### src/rtl/pipe_ctrl_tracker.sv
// Carries decoded control from decode through the ID/EX, EX/MEM and MEM/WB registers,
// exposing stage-tagged register numbers for forwarding/hazard logic plus saturating event counters.
module pipe_ctrl_tracker #(
  parameter int unsigned CNT_W = 16
) (
  input  logic             clk,
  input  logic             rst_n,
  input  logic             Freeze,
  input  logic             CntClear,
  input  logic             ID_Valid,
  input  logic             FinalALUSrc,
  input  logic             FinalRegDst,
  input  logic             FinalMemWrite,
  input  logic             FinalMemRead,
  input  logic             FinalMemToReg,
  input  logic             FinalRegWrite,
  input  logic [2:0]       FinalALUOperation,
  input  logic [4:0]       ID_Rs,
  input  logic [4:0]       ID_Rt,
  input  logic [4:0]       ID_Rd,
  input  logic             IF_ID_Write,
  input  logic             IF_Flush,
  input  logic [1:0]       ForwardA,
  input  logic [1:0]       ForwardB,
  output logic             EX_ALUSrc,
  output logic             EX_RegDst,
  output logic [2:0]       EX_ALUOperation,
  output logic [4:0]       ID_EX_Rs,
  output logic [4:0]       ID_EX_Rt,
  output logic [4:0]       ID_EX_Rd,
  output logic             ID_EX_MemRead,
  output logic             EX_MEM_RegWrite,
  output logic             EX_MEM_MemWrite,
  output logic             EX_MEM_MemRead,
  output logic             EX_MEM_MemToReg,
  output logic [4:0]       EX_MEM_Rd,
  output logic             MEM_WB_RegWrite,
  output logic             MEM_WB_MemToReg,
  output logic [4:0]       MEM_WB_Rd,
  output logic [CNT_W-1:0] StallCount,
  output logic [CNT_W-1:0] FlushCount,
  output logic [CNT_W-1:0] FwdCount,
  output logic [CNT_W-1:0] RetiredCount
);

  localparam int unsigned RW = 5;
  localparam logic [CNT_W-1:0] CNT_MAX = {CNT_W{1'b1}};

  logic          idex_valid_q, exmem_valid_q, memwb_valid_q;
  logic          idex_memwrite_q, idex_memtoreg_q, idex_regwrite_q;
  logic          id_valid_c;
  logic [RW-1:0] ex_dst_c;
  logic [CNT_W-1:0] stall_q, flush_q, fwd_q, ret_q;
  logic [CNT_W-1:0] stall_d, flush_d, fwd_d, ret_d;

  assign id_valid_c = ID_Valid & IF_ID_Write;
  assign ex_dst_c   = EX_RegDst ? ID_EX_Rd : ID_EX_Rt;

  // Pipeline registers; a bubble zeroes control but register fields still load.
  always_ff @(posedge clk or negedge rst_n) begin
    if (!rst_n) begin
      idex_valid_q    <= 1'b0;
      EX_ALUSrc       <= 1'b0;
      EX_RegDst       <= 1'b0;
      EX_ALUOperation <= 3'b000;
      ID_EX_MemRead   <= 1'b0;
      idex_memwrite_q <= 1'b0;
      idex_memtoreg_q <= 1'b0;
      idex_regwrite_q <= 1'b0;
      ID_EX_Rs        <= '0;
      ID_EX_Rt        <= '0;
      ID_EX_Rd        <= '0;
      exmem_valid_q   <= 1'b0;
      EX_MEM_RegWrite <= 1'b0;
      EX_MEM_MemWrite <= 1'b0;
      EX_MEM_MemRead  <= 1'b0;
      EX_MEM_MemToReg <= 1'b0;
      EX_MEM_Rd       <= '0;
      memwb_valid_q   <= 1'b0;
      MEM_WB_RegWrite <= 1'b0;
      MEM_WB_MemToReg <= 1'b0;
      MEM_WB_Rd       <= '0;
    end else if (!Freeze) begin
      idex_valid_q    <= id_valid_c;
      EX_ALUSrc       <= id_valid_c & FinalALUSrc;
      EX_RegDst       <= id_valid_c & FinalRegDst;
      EX_ALUOperation <= id_valid_c ? FinalALUOperation : 3'b000;
      ID_EX_MemRead   <= id_valid_c & FinalMemRead;
      idex_memwrite_q <= id_valid_c & FinalMemWrite;
      idex_memtoreg_q <= id_valid_c & FinalMemToReg;
      idex_regwrite_q <= id_valid_c & FinalRegWrite;
      ID_EX_Rs        <= ID_Rs;
      ID_EX_Rt        <= ID_Rt;
      ID_EX_Rd        <= ID_Rd;
      exmem_valid_q   <= idex_valid_q;
      EX_MEM_RegWrite <= idex_valid_q & idex_regwrite_q & (ex_dst_c != '0);
      EX_MEM_MemWrite <= idex_valid_q & idex_memwrite_q;
      EX_MEM_MemRead  <= idex_valid_q & ID_EX_MemRead;
      EX_MEM_MemToReg <= idex_valid_q & idex_memtoreg_q;
      EX_MEM_Rd       <= ex_dst_c;
      memwb_valid_q   <= exmem_valid_q;
      MEM_WB_RegWrite <= exmem_valid_q & EX_MEM_RegWrite;
      MEM_WB_MemToReg <= exmem_valid_q & EX_MEM_MemToReg;
      MEM_WB_Rd       <= EX_MEM_Rd;
    end
  end

  // Counter next-state: clear beats increment, increments saturate.
  always_comb begin
    stall_d = stall_q;
    flush_d = flush_q;
    fwd_d   = fwd_q;
    ret_d   = ret_q;
    if (CntClear) begin
      stall_d = '0;
      flush_d = '0;
      fwd_d   = '0;
      ret_d   = '0;
    end else begin
      if (!IF_ID_Write && stall_q != CNT_MAX) stall_d = stall_q + CNT_W'(1);
      if (IF_Flush && flush_q != CNT_MAX)     flush_d = flush_q + CNT_W'(1);
      if (idex_valid_q && (ForwardA != 2'b00 || ForwardB != 2'b00) && fwd_q != CNT_MAX)
        fwd_d = fwd_q + CNT_W'(1);
      if (memwb_valid_q && ret_q != CNT_MAX)  ret_d = ret_q + CNT_W'(1);
    end
  end

  always_ff @(posedge clk or negedge rst_n) begin
    if (!rst_n) begin
      stall_q <= '0;
      flush_q <= '0;
      fwd_q   <= '0;
      ret_q   <= '0;
    end else if (!Freeze) begin
      stall_q <= stall_d;
      flush_q <= flush_d;
      fwd_q   <= fwd_d;
      ret_q   <= ret_d;
    end
  end

  assign StallCount   = stall_q;
  assign FlushCount   = flush_q;
  assign FwdCount     = fwd_q;
  assign RetiredCount = ret_q;

endmodule
### config.mk
export PLATFORM = ihp-sg13g2
export DESIGN_NAME = pipe_ctrl_tracker
export DESIGN_NICKNAME = d
export VERILOG_FILES = /design/src/rtl/pipe_ctrl_tracker.sv
export SDC_FILE = /design/constraint.sdc
export NUM_CORES = 1
export LEC_CHECK = 0
export BUFFER_PORTS_ARGS = -buffer_cell sg13g2_buf_2
export CORE_MARGIN = 20
export CORE_UTILIZATION = 50
export CTS_CLUSTER_SIZE = 5
export DETAILED_ROUTE_END_ITERATION = 6
export PLACE_DENSITY = 0.76
export SLEW_MARGIN = 10
export SYNTH_ARGS = -nofsm -noshare
export SYNTH_HDL_FRONTEND = slang
export SYNTH_SLANG_ARGS = --single-unit
### constraint.sdc
create_clock -name clk -period 2.43 [get_ports clk]
set_input_delay 0.1215 -clock clk [delete_from_list [all_inputs] [get_ports clk]]
set_output_delay 0.1215 -clock clk [all_outputs]
set_load 0.01 [all_outputs]
==> flow_summary.ini, run 1 <==
[run_status]
status = finished with violations
failed_checks = max-fanout violations

[worst_setup_path]
cp_cell_sequence = and4_1, nand4_1, nor4_1, nor2_1, a221oi_1
start_kind = flop
crit_fanout = 8
ff2ff_setup_slack_ps = 870
end_kind = flop
crit_slowest_cell = nor4_1
worstSetupPathType = reg -> reg
critPathMaxStageDelay_ps = 390
critical_path_required_ps = 2570
rr_worst_depth = 5
crit_arrival_ps = 1700

[sta]
finalCritPeriodShare_pct = 64.2
slew_violations = 0
drv_fanout = 1
fin_ws_ps = 870
setup_tns_ps = 0
period_needed_ps = 1560
setup_viol = 0
hold_viol = 0
skew_ps = 11.8
rsz0062_at_grt = no
worst_slew_pin_slew_ps = 434
slew_headroom_pct = 82.7
fmax_mhz = 641

[layout]
utilization_pct = 63.8
layout.cells.non_filler = 782
layout-drive-gt1-share_pct = 20.6
num-nets-final = 814
area_growth_pct = 21.6
diodes = 0

[cts]
post_cts_resized = 0
numCtsBuffers = 17
post_cts.repair.setup_buffers = 0
path_clk_slew_ps = 30
clock_sinks = 107
root_buffer = buf_8
clk_path_buf_depth = 2
cts_tree = done
clkLatencyLatePin_ps = 300
htree_levels = 4
ctsHoldBuffers = 6

[place]
placedCellCount = 753
gp_congestion = 0.553
place_ws_ps = 830
port_buffers = 135
dp.final_hpwl_um = 17200

[run]
max-cap-violations = 0

[detailed_routing]
vias = 5059
firstDrtPassIters = 4
via_per_inst = 6.47
metal2_length_um = 11700
routedWlPerCell_um = 28.4
metal4_length_um = 638
drc = 0
totalWireLength_um = 22200
final_antenna_net_count = 0
wl_metal3_um = 9820
drt_iter0_markers = 324

[logic_synthesis]
yosysMostFrequentCell = dfrbpq_1
netlist_area_um2 = 10100
synth_cells = 601
syn-num-nets = 636
synth.avg_cell_area_um2 = 16.8
yosysTopAreaCell = dfrbpq_1
yosys_most_used_dff = dfrbpq_1
ys_ff_latch = 107
yosys-top-cells-area = dfrbpq_1 (52%), mux2_1 (5.6%), nand3_1 (4.1%)
ys_types = 31
synth_common_cells = dfrbpq_1 (107), nand2_1 (57), nand3_1 (46)
ys_seq_area_share_pct = 51.9
netlist.area_leader.share_pct = 51.9
ys_warn_count = 1

[floorplan]
io_pins = 136
rows = 36
tap_cells = 0
initial_core_util_pct = 52.5
chipHeight_um = 182
coreArea_um2 = 19300
design.die.area_um2 = 33200
die_x_um = 182

[global_route]
overflow = 0
grt_max_degree = 17
antenna_found_initial = 0
grt_first_pass_wirelength_um = 34700
grt_pass1_vias = 5090
grt_use_total_pct = 8.92

[worst_hold_path]
hold_path_class = in -> reg
hold_depth = 3

[power]
power_density_nw_per_um2 = 364
leakagePower_nw = 512
ir_worst_vdd_uv = 4520
-- cells by family (layout without fill, tap and decap cells) --
| family | after synthesis | in the layout | synth area share (%) |
|---|---|---|---|
| compound gates | 108 | 108 | 10.8 |
| simple gates | 279 | 279 | 26.5 |
| buf+inv | 76 | 257 | 5.37 |
| mux | 31 | 31 | 5.56 |
| flops | 107 | 107 | 51.9 |
-- cell type report --
class,instances,area (um^2)
clock buffers,17,749
fillers,975,6970
multi-input cells,418,4330
flip-flops and latches,107,5240
repair buffers,201,1770
clock inverters,5,27.2
inverters,34,185
-- through the flow --
| stage | instance area (um^2) | power (W) | hold slack, ps |
|---|---|---|---|
| floorplan | 10100 | 0.00281 | 219 |
| global placement | 11400 | 0.00298 | 288 |
| detailed placement | 11400 | 0.00299 | 295 |
| CTS | 12300 | 0.00451 | 0.491 |
| global route | 12300 | 0.00461 | 1.61 |
| finish | 12300 | 0.00448 | 17.9 |
-- worst paths after layout --
| check | start | end |
|---|---|---|
| setup / recovery | FwdCount[6] | FwdCount[14] |
| hold / removal | FinalMemRead | ID_EX_MemRead |
| setup reg to reg | FwdCount[6] | FwdCount[14] |
| hold reg to reg | idex_regwrite_q | EX_MEM_RegWrite |
| max in group asynchronous | rst_n | ID_EX_Rt[4] |
| min in group asynchronous | rst_n | FwdCount[1] |
-- per-layer routing --
metal / global-route usage [%] / vias to the layer above / share of wire, %
Metal1: - / 2575 / -
Metal2: 22.8 / 2354 / 53
Metal3: 13.8 / 127 / 44
Metal4: 0.0404 / 3 / 2.9
Metal5: 0 / - / 0.17
-- report_power, final --
group | internal, W | switching, W
clock | 0.000991 | 0.000510
combinational | 0.000168 | 0.000191
sequential | 0.00253 | 0.0000850
-- layout by cell type, fill, tap and decap left out, types with 4 or more instances in the layout --
cell / n
buf_2: 135
dfrbpq_1: 107
buf_1: 59
nand2_1: 57
nand3_1: 46
inv_1: 39
o21ai_1: 39
nor2_1: 36
a21oi_1: 35
mux2_1: 31
nor2b_1: 27
nand4_1: 21
nor3_1: 21
buf_16: 16
a22oi_1: 14
a21o_1: 14
and4_1: 13
or4_1: 13
and2_1: 10
nor4_1: 10
dlygate4sd3_1: 7
and3_1: 6
nand3b_1: 5
a221oi_1: 5
or2_1: 4
nor4_2: 4
-- critical path: cells and delay by family (launching register included) --
| kind | cells | cell delay (ps) |
|---|---|---|
| compound gates | 1 | 110 |
| flops | 1 | 240 |
| simple gates | 4 | 1050 |
-- registers in the layout, indices dropped and copies added (netlist names), 3 cells and up --
name and cells:
MEM_WB_Rd 5, FlushCount 16, ID_EX_Rt 5, FwdCount 16, EX_MEM_Rd 5, ID_EX_Rs 5
EX_ALUOperation 3, ID_EX_Rd 5, RetiredCount 16, StallCount 16
(Power assumes the default switching activity.)
==> run 2, diff against run 1 <==
- PLACE_DENSITY: 0.76 -> 0.79
- clock period: 2.43 -> 1.3 ns (I/O delays scaled with it)
==> flow_summary.ini, run 2 (same netlist as run 1, synthesis figures left out) <==
[run_status]
status = finished with violations
failed_checks = max-fanout violations

[detailed_routing]
routedWlPerCell_um = 28.9
vias = 5411
final_antenna_net_count = 0
totalWireLength_um = 24500
firstDrtPassIters = 4
via_per_inst = 6.40
drt_iter0_markers = 371
drc = 0

[sta]
skew_ps = 4.46
rsz0062_at_grt = yes
setup_tns_ps = 0
slew_headroom_pct = 87.0
drv_fanout = 1
slew_violations = 0
period_needed_ps = 1280
worst_slew_pin_slew_ps = 325
finalCritPeriodShare_pct = 98.8
hold_viol = 0
setup_viol = 0
fmax_mhz = 778

[layout]
layout_common_cells = buf_2 (145), dfrbpq_1 (103), buf_1 (92)
layout_commonest_cell = buf_2
n_fill_cell = 914
layout-drive-gt1-share_pct = 22.1
num-nets-final = 878
diodes = 0
final_cell_area_um2 = 13000
area_growth_pct = 28.7

[cts]
numCtsBuffers = 17
path_clk_slew_ps = 30
clk_path_buf_depth = 2
htree_levels = 4
clkLatencyLatePin_ps = 300
cts_tree = done
root_buffer = buf_8
clock_sinks = 107

[power]
p_int_w = 0.00695
finalPower_w = 0.00847
combinationalPowerShare_pct = 9.4
ir_worst_vdd_uv = 12200
seqPwrFrac_pct = 57.3
p_sw_w = 0.00151
sw_frac_of_total_pct = 17.9
power_density_nw_per_um2 = 651
leakagePower_nw = 481
p_clk_share_pct = 33.3

[worst_setup_path]
crit_arrival_ps = 1450
worstSetupPathType = reg -> reg
critical_path_required_ps = 1470
critPathMaxStageDelay_ps = 230
path_delay_family = simple AND/OR/NAND/NOR gates
start_kind = flop
worst-path-buf-inv = 2
timing.rr.start = RetiredCount[5]
cp_cell_sequence = nand4_1, buf_1, nor4_2, buf_2, or4_1, nand3_1
crit_fanout = 6
end_kind = flop
crit_slowest_cell = nor4_2
critPathLaunch = RetiredCount[5]

[place]
port_buffers = 135
dp.final_hpwl_um = 17600
dpl_cell_area_um2 = 11600
gp_congestion = 0.558

[floorplan]
rows = 36
tap_cells = 0
chipHeight_um = 182
coreArea_um2 = 19300
die_x_um = 182
design.die.area_um2 = 33200
io_pins = 136
initial_core_util_pct = 52.5

[global_route]
top_usage_layer = Metal2
metal3_usage_pct = 13.9
grt_pass1_vias = 5306
grt_first_pass_wirelength_um = 36800
grt_use_metal4_pct = 0.0943
grt_max_degree = 17
overflow = 0
grtUsagemetal2_pct = 25.8
grt_use_total_pct = 9.59
antenna_found_initial = 0

[worst_hold_path]
hold_path_class = in -> async

[run]
max-cap-violations = 0
-- run 2: cell types whose count changed in the layout (fill, tap and decap cells not counted), moves of 4 or more --
cell,before,now
dfrbpq_1,107,103
buf_1,59,92
buf_2,135,145
buf_4,0,4
dlygate4sd3_1,7,24
dfrbpq_2,0,4
-- run 2: final cells by class --
type	count	area, um^2	area share (%)
Clock buffer	17	749	5.76
Multi-Input combinational cell	418	4370	33.6
Inverter	34	185	1.42
Clock inverter	5	27.2	0.209
Sequential cell	107	5250	40.3
Timing Repair Buffer	265	2430	18.7
-- run 2: final timing paths --
kind                                   endpoint  slack, ps  depth (start not counted)
max in group asynchronous          EX_MEM_Rd[2]        750                          3
worst max register to register  RetiredCount[2]         20                          6
worst max-delay path            RetiredCount[2]         20                          6
worst min register to register  MEM_WB_RegWrite        300                          2
worst min-delay path              StallCount[7]         50                          1
min in group clk                 StallCount[14]         60                          4
-- run 2: layer usage --
metal | vias up | routed length, um
Metal3 | 167 | 10300
Metal5 | - | 8
Metal2 | 2532 | 13300
Metal1 | 2710 | -
Metal4 | 2 | 869
-- run 2: stage by stage --
step / std cells / utilization (%) / hold slack (ps) / setup slack [ps]
global placement: 782 / 60.4 / 242 / 88.6
finish: 846 / 67.5 / 47.1 / 15.4
global route: 846 / 67.5 / 33.2 / -62.2
CTS: 831 / 66.6 / 39.9 / 5.83
detailed placement: 782 / 60.4 / 246 / 16.2
floorplan: 601 / - / 162 / 101
-- run 2: timing repair --
item | 4_1_cts | 5_1_grt
hold buffers | 24 | 0
hold endpoints to repair | 24 | 0
gates resized for setup | 0 | 16
pin swaps | 2 | 11
setup endpoints to repair | 13 | 27
setup buffers | 3 | 15
-- run 2: power by group through the flow --
stage | logic, W | registers (W) | clock network [W]
2_1_floorplan | 0.000338 | 0.00492 | 0
3_3_place_gp | 0.000717 | 0.00487 | 0
3_5_place_dp | 0.000742 | 0.00489 | 0
4_1_cts | 0.000792 | 0.00485 | 0.00285
5_1_grt | 0.000872 | 0.00487 | 0.00296
6_report | 0.000798 | 0.00485 | 0.00282
==> run 3, diff against run 2 <==
- BUFFER_PORTS_ARGS: -buffer_cell sg13g2_buf_2 -> default
- CORE_MARGIN: 20 -> default
- DONT_BUFFER_PORTS: default -> 1
- PLACE_DENSITY: 0.79 -> 0.68
- clock period: 1.3 -> 1.4 ns (I/O delays scaled with it)
==> flow_summary.ini, run 3 (same netlist as run 1, synthesis figures left out) <==
[run_status]
status = finished with violations
failed_checks = negative hold slack, max-fanout violations

[cts]
clock_sinks = 107
clkLatencyLatePin_ps = 300
htree_levels = 4
post_cts.repair.setup_buffers = 0
path_clk_slew_ps = 30
clk_path_buf_depth = 2
numCtsBuffers = 17
root_buffer = buf_8
cts_tree = done

[layout]
diodes = 0
layout.cells.non_filler = 716
layout-drive-gt1-share_pct = 4.19
num-nets-final = 748
seqCellArea_um2 = 5240
final_cell_area_um2 = 12000
utilization_pct = 60.6
layout_commonest_cell = dfrbpq_1
multiInputGateArea_um2 = 4330
area_growth_pct = 18.8
n_fill_cell = 981
layout_common_cells = dfrbpq_1 (107), buf_1 (85), nand2_1 (57)

[worst_setup_path]
critPathLaunch = StallCount[3]
worst-path-buf-inv = 1
crit_slowest_cell = dfrbpq_1
worstSetupPathType = reg -> reg
critPathMaxStageDelay_ps = 250
start_kind = flop
crit_arrival_ps = 1450
critical_path_required_ps = 1560
timing.rr.start = StallCount[3]
path_delay_family = simple AND/OR/NAND/NOR gates
end_kind = flop
crit_fanout = 5
cp_cell_sequence = and4_1, nand4_1, buf_1, nor3_2, nand3_1, a22oi_1

[sta]
period_needed_ps = 1290
drv_fanout = 3
slew_headroom_pct = 87.8
setup_viol = 0
slew_violations = 0
rsz0062_at_grt = no
skew_ps = 9.13
setup_tns_ps = 0
finalCritPeriodShare_pct = 92.3
worst_slew_pin_slew_ps = 307
holdWs_ps = -7.02
hold_viol = 1
fmax_mhz = 774

[place]
gp_congestion = 0.546
dpl_cell_area_um2 = 10200
placedCellCount = 627
dp.final_hpwl_um = 14700
port_buffers = 0

[power]
ir_worst_vdd_uv = 11000
power_density_nw_per_um2 = 644
leakagePower_nw = 570

[global_route]
overflow = 0
grt_pass1_vias = 4888
grt_use_total_pct = 9.67
grt_max_degree = 108
antenna_found_initial = 0
grt_first_pass_wirelength_um = 34800

[detailed_routing]
routedWlPerCell_um = 32.6
final_antenna_net_count = 0
firstDrtPassIters = 5
drc = 0
metal4_length_um = 889
wl_metal3_um = 10700
vias = 4972
metal2_length_um = 11700
drt_iter0_markers = 348
totalWireLength_um = 23300
via_per_inst = 6.94

[floorplan]
die_x_um = 177
io_pins = 136
tap_cells = 0
design.die.area_um2 = 31400
chipHeight_um = 177
coreArea_um2 = 19800
rows = 37
initial_core_util_pct = 51.0

[run]
max-cap-violations = 0

[worst_hold_path]
hold_path_class = in -> reg
hold_start = Freeze
[run 3: changes by cell type in the layout (fill, tap and decap cells not counted), moves of 4 or more]
cell,before,now
buf_1,92,85
dlygate4sd3_1,24,46
buf_4,4,0
buf_2,145,2
dfrbpq_2,4,0
dfrbpq_1,103,107
[run 3: power by group]
part	switching, W	internal (W)
Clock	0.000890	0.00172
Sequential	0.000129	0.00439
Combinational	0.000335	0.000266
Total	0.00135	0.00638
[run 3: timing repair]
item,in CTS,in global routing
gates resized for setup,0,1
endpoints found under the setup margin,0,1
hold buffers,45,3
hold endpoints to repair,184,47
[run 3: final timing paths]
| check | end | cells after the start | slack [ps] |
|---|---|---|---|
| max in group asynchronous | FlushCount[3] | 3 | 740 |
| hold / removal | FwdCount[15] | 2 | -7 |
| min in group asynchronous | FwdCount[7] | 2 | 480 |
| setup reg to reg | StallCount[13] | 6 | 110 |
| setup / recovery | StallCount[13] | 6 | 110 |
| hold reg to reg | EX_MEM_RegWrite | 2 | 300 |
[run 3: stage by stage]
step / total power, W / setup slack (ps)
CTS: 0.00771 / 24.2
global placement: 0.00495 / 187
finish: 0.00774 / 107
detailed placement: 0.00497 / 140
global route: 0.00797 / 13.7
floorplan: 0.00488 / 201
[run 3: layout make-up]
type	count	area share, %
Clock buffer	17	6.24
Timing Repair Buffer	135	12.3
Inverter	34	1.54
Sequential cell	107	43.7
Clock inverter	5	0.227
Multi-Input combinational cell	418	36.0
[run 3: per-layer routing]
layer	track usage, %	share of wire (%)	vias up
Metal4	0.332	3.8	2
Metal5	0	0.094	-
Metal1	-	-	2457
Metal3	16.0	46	167
Metal2	23.1	50	2346
[run 3: worst register-to-register path, delay by kind of cell, from the launching register on]
| kind | cells | stage delay [ps] |
|---|---|---|
| and+or+nand+nor | 4 | 670 |
| buffers and inverters | 1 | 140 |
| AOI/OAI and AO/OA | 1 | 100 |
| DFF | 1 | 250 |
